File: src/rtl/fifo_rd_stream.sv
// fifo_rd_stream: read-side drain engine popping a FIFO into a 2-entry
// registered valid/ready output buffer, with a delivered-word counter.
// Ports: rclk/rrst_n clock and async active-low reset; rempty/rdata/rinc
// FIFO read port; ren drain enable; flush discards buffered words;
// m_valid/m_data/m_ready output stream; occ occupancy; pop_count delivered.
module fifo_rd_stream #(
  parameter int DSIZE = 8,
  parameter int CNTW  = 16
) (
  input  logic             rclk,
  input  logic             rrst_n,
  input  logic             rempty,
  input  logic [DSIZE-1:0] rdata,
  output logic             rinc,
  input  logic             ren,
  input  logic             flush,
  output logic             m_valid,
  output logic [DSIZE-1:0] m_data,
  input  logic             m_ready,
  output logic [1:0]       occ,
  output logic [CNTW-1:0]  pop_count
);

  typedef enum logic [1:0] {
    EMPTY = 2'd0,
    ONE   = 2'd1,
    TWO   = 2'd2
  } state_t;

  state_t           state;
  state_t           state_nx;
  logic [DSIZE-1:0] buf0;
  logic [DSIZE-1:0] buf1;
  logic [DSIZE-1:0] buf0_nx;
  logic [DSIZE-1:0] buf1_nx;
  logic             valid_q;
  logic             deq;

  assign m_valid = valid_q;
  assign m_data  = buf0;
  assign occ     = state;
  assign deq     = valid_q & m_ready;

  // In TWO a pop is only safe when the head leaves in the same cycle.
  assign rinc = rrst_n & ren & ~rempty & ~flush
              & ((state != TWO) | m_ready);

  always_comb begin
    state_nx = state;
    buf0_nx  = buf0;
    buf1_nx  = buf1;
    if (flush) begin
      state_nx = EMPTY;
    end else begin
      unique case (state)
        EMPTY: begin
          if (rinc) begin
            buf0_nx  = rdata;
            state_nx = ONE;
          end
        end
        ONE: begin
          unique case (1'b1)
            (rinc & ~deq): begin
              buf1_nx  = rdata;
              state_nx = TWO;
            end
            (rinc & deq): begin
              buf0_nx = rdata;
            end
            (~rinc & deq): begin
              state_nx = EMPTY;
            end
            default: ;
          endcase
        end
        TWO: begin
          if (deq) begin
            buf0_nx = buf1;
            if (rinc) begin
              buf1_nx = rdata;
            end else begin
              state_nx = ONE;
            end
          end
        end
        default: state_nx = EMPTY;
      endcase
    end
  end

  always_ff @(posedge rclk or negedge rrst_n) begin
    if (!rrst_n) begin
      state   <= EMPTY;
      buf0    <= '0;
      buf1    <= '0;
      valid_q <= 1'b0;
    end else begin
      state   <= state_nx;
      buf0    <= buf0_nx;
      buf1    <= buf1_nx;
      valid_q <= (state_nx != EMPTY);
    end
  end

  always_ff @(posedge rclk or negedge rrst_n) begin
    if (!rrst_n) begin
      pop_count <= '0;
    end else if (deq) begin
      pop_count <= pop_count + CNTW'(1);
    end
  end

endmodule

File: config.mk
export PLATFORM = asap7
export DESIGN_NAME = fifo_rd_stream
export DESIGN_NICKNAME = d
export VERILOG_FILES = /design/src/rtl/fifo_rd_stream.sv
export SDC_FILE = /design/constraint.sdc
export NUM_CORES = 1
export LEC_CHECK = 0
export BUFFER_PORTS_ARGS = -buffer_cell BUFx4_ASAP7_75t_R
export CELL_PAD_IN_SITES_DETAIL_PLACEMENT = 1
export CELL_PAD_IN_SITES_GLOBAL_PLACEMENT = 2
export CORE_MARGIN = 0.5
export CORE_UTILIZATION = 30
export CORNER = TC
export DETAILED_ROUTE_END_ITERATION = 16
export GPL_ROUTABILITY_DRIVEN = 0
export PLACE_DENSITY = 0.67
export SKIP_CTS_REPAIR_TIMING = 1
export SLEW_MARGIN = 20
export SYNTH_ARGS = -nofsm -noshare
export SYNTH_HDL_FRONTEND = slang
export SYNTH_SLANG_ARGS = --single-unit
File: constraint.sdc
# times in ps, capacitances in fF
create_clock -name rclk -period 259 [get_ports rclk]
set_input_delay 38.85 -clock rclk [delete_from_list [all_inputs] [get_ports rclk]]
set_output_delay 38.85 -clock rclk [all_outputs]
set_load 5 [all_outputs]
**Word level (Yosys, flattened, before mapping)**

Index checks and enable logic that the tools add are counted.

- Register bits: 35
- Word-level logic and storage cells: 46
- Output and inout port bits: 28

- Reduce and logical (&&, ||, !) cells: 6
- Mux-type cells: 13
- Add/sub/neg operators: 1
- Bitwise logic cells: 13
- Equal/unequal tests: 8

Operators with widths:

| cell | count |
|---|---|
| $mux W8 | 5 |
| $pmux W8 S3 | 1 |
| $add A16 B1 Y16 const B | 1 |
| $pmux W8 S2 | 1 |
| $ne A2 B2 Y1 const B | 6 |
| $reduce_and A5 Y1 | 2 |
| $and A1 B1 Y1 | 8 |
| $mux W2 | 4 |
| $pmux W2 S3 | 1 |
| $not A1 Y1 | 4 |
| $pmux W2 S2 | 1 |
| $reduce_bool A2 Y1 | 2 |
| $reduce_bool A3 Y1 | 1 |
| $eq A2 B1 Y1 const B | 1 |
| $eq A2 B2 Y1 const B | 1 |
| $logic_not A2 Y1 | 1 |
| $or A1 B1 Y1 | 1 |

**Longest topological paths before layout**

Gate-level depths: netlist of the first run.

- Word-level depth: 10
- Gate-level depth with buffers: 6
- Mapped depth without buffers: 4

**Worst setup path after synthesis of the first run**

Ideal clock, no wire load.

- Path kind: register to register
- From: register valid_q (netlist: m_valid)
- To: register buf0[0] (netlist: m_data[0])
- Setup slack: -10.1 ps
- Data required time: 230.9 ps
- Data arrival time: 241.0 ps
- Stages on the path, launching flop included: 5
- Library setup time: 28.1 ps
- Buffers on the path: 0
- Clock period less this slack: 269.1 ps
- Cell sequence: DFFASRHQNx1 > INVx1 > AND5x2 > NOR3x2 > OAI21x1

- Word-level cells in the longest chain between the ends: 4

RTL lines:

| item | RTL line | source |
|---|---|---|
| start: declaration | 36 | `logic valid_q;` |
| start signal: assignment | 102 | `valid_q <= (state_nx != EMPTY);` |
| $and A1 B1 Y1 (*) | 42 | `assign deq = valid_q & m_ready;` |
| $and A1 B1 Y1 | 68 | `(rinc & deq): begin` |
| $ne A2 B2 Y1 (no source line) | -- |  |
| $reduce_and A5 Y1 (no source line) (*) | -- |  |
| end signal: assignment | 100 | `buf0 <= buf0_nx;` |
| end: declaration | 32 | `logic [DSIZE-1:0] buf0;` |

Mark *: on every way between the ends. The rest lies on a longest branch, timed or not.
A chain may end at the register's enable or synchronous reset.

**Worst setup path in the final report of the first run**

- From: register state[1] (netlist: occ[1])
- To: output rinc

- Word-level cells in the longest chain between the ends: 3

RTL lines:

| item | RTL line | source |
|---|---|---|
| start: declaration | 30 | `state_t state;` |
| start signal: assignment | 99 | `state <= state_nx;` |
| $ne A2 B2 Y1 | 46 | `& ((state != TWO) \| m_ready);` |
| $or A1 B1 Y1 | 46 |  |
| $and A1 B1 Y1 | 46 |  |
| end: declaration | 14 | `output logic rinc,` |

Every way passes these cells.

==> results.cfg, run 1 <==
[min_path]
whs_path_depth = 3
hold_class = in -> reg
hp-start = rdata[5]
holdPathEnd = m_data[5]

[sta]
finalHoldViolations = 0
worst_slew_pin_slew_ps = 109
worst_slack_ps = -0.684
relSlewSlack_pct = 65.9
period_minus_slack_ps = 260
final_max_slew_viol_count = 0
grt_setup_unrepaired = true
min_period_over_period_pct = 100
fin_tns_setup_ps = -0.684
max_freq_mhz = 3850
setup_viol = 1
finClkSkew_ps = 5.31

[setup_path]
endpoint_kind = primary output
critPathMaxFanout = 5
crit_buf_inv = 3
required_ps = 220
ff2ff_path_depth = 5
cpPeakStageDelay_ps = 77
reg2reg_to = buf1[4]
crit_type = reg -> out
path_cells = INVx3 > BUFx6f > NAND2x2 > OA21x2 > BUFx6f
path_depth = 5
critPathTopFamily = flip-flops
critPathSlowestCell = DFFASRHQNx1
rrSetupSlack_ps = 0.8
cp-start-kind = register
critPathArrivalTime_ps = 221
r2r-start = occ[1]
crit_path_frequent_cell = BUFx6f

[power]
powerDensity_nw_per_um2 = 10400
total_power_uw = 403
p_leak_nw = 29.9
peakVddDrop_v = 0.00320

[placement]
placedCellCount = 346
dpl_cell_area_um2 = 37.1
place_hpwl_um = 442
io_buffers = 41

[floorplan]
io_pins = 42
start_util_pct = 31.0
std_cell_rows = 35
die_h_um = 10.7
core_um2 = 91.3
die_x_um = 10.7
die_area_um2 = 115

[drt]
drt_iter0_drc = 22
final_antenna_net_count = 0
first_pass_iters = 3
m4WireLength_um = 23
num_vias = 2019
wire_per_inst_um = 1.59
via_per_inst = 5.61
drc = 0
wl_m3_um = 267
wirelength_um = 572
wl_m2_um = 266

[layout]
areaGrowthSynthToFinish_pct = 36.6
stdcell_count = 360
mostFrequentLayoutCells = 38 x BUFx4, 35 x DFFASRHQNx1, 35 x TIEHIx1
insertedDiodeCount = 0
fin_area_um2 = 38.6
nets = 304
drive_above_1_share_pct = 41.0
final_common_cell = BUFx4

[run]
maxCapViolations = 0

[synthesis]
synth_seq_cells = 35
ys_types = 32
netlist_instances = 189
avgSynthCellArea_um2 = 0.150
synthesis.area_um2 = 28.3
yosys_warnings = 1
yosysSeqAreaShare_pct = 46.9

[outcome]
failed_checks = negative setup slack
run_status = finished with violations

[grt]
grt_pass1_vias = 1926
grt_pass1_wl_um = 925
gr-usage-all-layers_pct = 6.48
overflow = 0
grt_max_degree = 36

[cts]
cts_root_buf = BUFx2
clock_latency_ps = 52
h-tree-depth = 2
numCtsBuffers = 5
path_clk_slew_ps = 34
cts_buffer_depth = 2
tritoncts = done
clock_sinks = 35
==> power by group <==
group | switching (mW) | internal (mW)
Clock | 0.0525 | 0.0487
Sequential | 0.0121 | 0.151
Combinational | 0.0740 | 0.0643
Total | 0.139 | 0.264
==> metal layers <==
metal	up-vias	track usage (%)	share of wire (%)
M1	799	-	-
M2	1126	16.0	47
M3	69	12.1	47
M4	25	1.73	4.0
M5	0	1.98	2.3
M6	0	0	0
M7	-	0	0
==> layout make-up <==
type,instances,area [um2]
tap,70,2.04
tie,35,1.53
clock buffer,7,0.744
inverter,37,1.71
sequential,35,13.3
timing repair buffer,67,6.59
fill,585,52.7
multi-input combinational,109,12.7
==> worst reg2reg max path: stages (launching register included) <==
cell and delay, ps:
DFFASRHQNx1 77, BUFx3 29, BUFx3 18, OA211x2 45, OAI21x1 45, AO21x1 29
==> kinds of logic after synthesis <==
group                     Yosys count  share of synthesized area (%)
AOI/OAI and AO/OA                  47                           19.0
xor gates and xnor gates           11                           6.50
buffers and inverters              44                           8.10
DFF                                35                           46.9
other                               1                          0.155
and+or+nand+nor                    51                           19.3
==> registers in the layout (all words and copies together) (netlist names) <==
name and count:
occ 2, buf1 8, pop_count 16, m_valid 1
m_data 8
==> metrics by stage <==
stage                     utilization [%]  hold slack [ps]  setup WS, ps
after floorplan                         -             17.7          1.05
after global placement               40.6             58.0          9.85
after detailed placement             40.6             58.3          6.86
after CTS                            41.4             8.47         -30.8
after global routing                 42.3             7.62         -8.69
final                                42.3             10.2        -0.684
==> Yosys cell counts, drive strengths merged <==
master | instances | share of area, %
NOR2 | 3 | 0.93
AO32 | 1 | 0.41
NAND2 | 2 | 0.62
BUF | 7 | 2.1
AO21 | 8 | 2.5
XNOR2 | 11 | 6.5
AND4 | 2 | 0.72
AND2 | 8 | 2.5
INV | 37 | 6.0
OR5 | 1 | 0.46
AND5 | 2 | 2.1
DFFASRHQN | 35 | 47
OA31 | 1 | 0.77
AO211 | 1 | 0.83
TIEHI | 1 | 0.15
OR4 | 14 | 5.1
OA211 | 9 | 3.7
AND3 | 5 | 1.5
OR3 | 11 | 3.5
OAI21 | 12 | 5.0
OR2 | 1 | 0.31
AOI21 | 8 | 3.3
OA21 | 7 | 2.5
NOR3 | 2 | 1.6
==> worst max-delay path by stage <==
stage	start	to
after floorplan	pop_count[2]	pop_count[12]
after global placement	pop_count[1]	pop_count[9]
after detailed placement	pop_count[0]	pop_count[9]
after CTS	occ[1]	rinc
after global routing	occ[1]	rinc
final	occ[1]	rinc
No activity file was read; power rests on OpenSTA's default activity.
==> run 2: changes to the inputs <==
Settings changed: SETUP_SLACK_MARGIN from default to 10.0.
==> results.cfg, run 2 (synthesis gave the netlist of run 1 again) <==
[setup_path]
critPathTopFamily = flip-flops
crit_buf_inv = 3
cpPeakStageDelay_ps = 88
path_depth = 5
ff2ff_path_depth = 4
rrSetupSlack_ps = 13
endpoint_kind = primary output
crit_path_frequent_cell = BUFx6f
cp-start-kind = register
critPathArrivalTime_ps = 236
crit_type = reg -> out
critPathLaunch = occ[1]
critPathMaxFanout = 5
critPathSlowestCell = DFFASRHQNx1
r2r-start = occ[1]
required_ps = 220
path_cells = INVx3 > BUFx6f > NAND2x2 > OA21x2 > BUFx6f

[placement]
pre_cts_ws_ps = 11.3
placedCellCount = 348
dpl_cell_area_um2 = 37.4
io_buffers = 41
place_hpwl_um = 442

[grt]
grt.busiest_layer = M2
grtUsagem3_pct = 12.1
gr-usage-all-layers_pct = 6.55
use_m2_pct = 16.6
grt_pass1_vias = 1932
grt_use_m4_pct = 1.81
overflow = 0
grt_max_degree = 36
grt_pass1_wl_um = 927

[floorplan]
std_cell_rows = 35
die_x_um = 10.7
start_util_pct = 31.0
die_area_um2 = 115
io_pins = 42
core_um2 = 91.3
die_h_um = 10.7

[sta]
finalHoldViolations = 0
relSlewSlack_pct = 66.1
holdWs_ps = 9.86
min_period_over_period_pct = 106
fin_tns_setup_ps = -18.1
finClkSkew_ps = 5.35
grt_setup_unrepaired = true
final_max_slew_viol_count = 0
max_freq_mhz = 3640
setup_viol = 2
worst_slew_pin_slew_ps = 109
period_minus_slack_ps = 275
worst_slack_ps = -15.6

[drt]
wirelength_um = 599
first_pass_iters = 2
final_antenna_net_count = 0
wire_per_inst_um = 1.64
drt_iter0_drc = 34
via_per_inst = 5.69
num_vias = 2076
drc = 0

[power]
p_sw_uw = 143
p_leak_nw = 31.3
total_power_uw = 409
peakVddDrop_v = 0.00250
seqPwrFrac_pct = 39.7
intPower_uw = 267
swShare_pct = 34.9
powerDensity_nw_per_um2 = 10400
combPwrFrac_pct = 34.4
clkPwrFrac_pct = 25.9

[layout]
mostFrequentLayoutCells = 38 x BUFx4, 35 x DFFASRHQNx1, 35 x TIEHIx1
regMostFlops = pop_count
final_common_cell = BUFx4
largest_reg_flops = 16
fin_area_um2 = 39.3
final_util_pct = 43.0
insertedDiodeCount = 0
areaGrowthSynthToFinish_pct = 38.9
stdcell_count = 365
nets = 308
drive_above_1_share_pct = 41.7

[cts]
clock_sinks = 35
path_clk_slew_ps = 36
h-tree-depth = 2
clock_latency_ps = 53
tritoncts = done
numCtsBuffers = 5
cts_root_buf = BUFx2
cts_buffer_depth = 2

[min_path]
whs_path_depth = 3
hold_class = in -> reg
hp-start = rdata[6]

[run]
maxCapViolations = 0

[outcome]
run_status = finished with violations
failed_checks = negative setup slack
==> run 2: cell count changes in the layout (fill, tap and decap cells not counted), sizes merged <==
cell | previous run | this run
INV | 37 | 38
BUF | 74 | 77
OR4 | 14 | 15
==> run 2: worst paths after layout <==
check                          endpoint
max                                rinc
min                           m_data[6]
max reg2reg                     buf1[2]
min reg2reg                     buf1[7]
max in group asynchronous       buf1[6]
min in group asynchronous  pop_count[1]
==> run 2: tightest hold or removal path, delay by kind of cell <==
kind | cells | cell delay (ps)
AOI/OAI and AO/OA | 2 | 21
buffers and inverters | 1 | 23
==> run 2: layout make-up <==
class                           count  area [um2]
Multi-Input combinational cell    110        12.8
Timing Repair Buffer               70        7.09
Inverter                           37        1.71
Fill cell                         596        52.1
Clock inverter                      1      0.0729
Tie cell                           35        1.53
Tap cell                           70        2.04
Sequential cell                    35        13.3
Clock buffer                        7       0.744
==> run 2: power by group through the flow <==
stage / logic, mW / registers [mW] / clock network [mW]
6_report: 0.141 / 0.163 / 0.106
5_1_grt: 0.147 / 0.164 / 0.113
3_5_place_dp: 0.139 / 0.167 / 0
4_1_cts: 0.139 / 0.163 / 0.108
3_3_place_gp: 0.139 / 0.167 / 0
2_1_floorplan: 0.0835 / 0.168 / 0
==> run 2: routing by layer <==
layer	vias up	routed length (um)	share of wire [%]
M1	810	-	-
M2	1149	275	46
M3	86	273	46
M4	31	33	5.5
M5	0	16	2.7
M6	0	0	0
M7	-	0	0
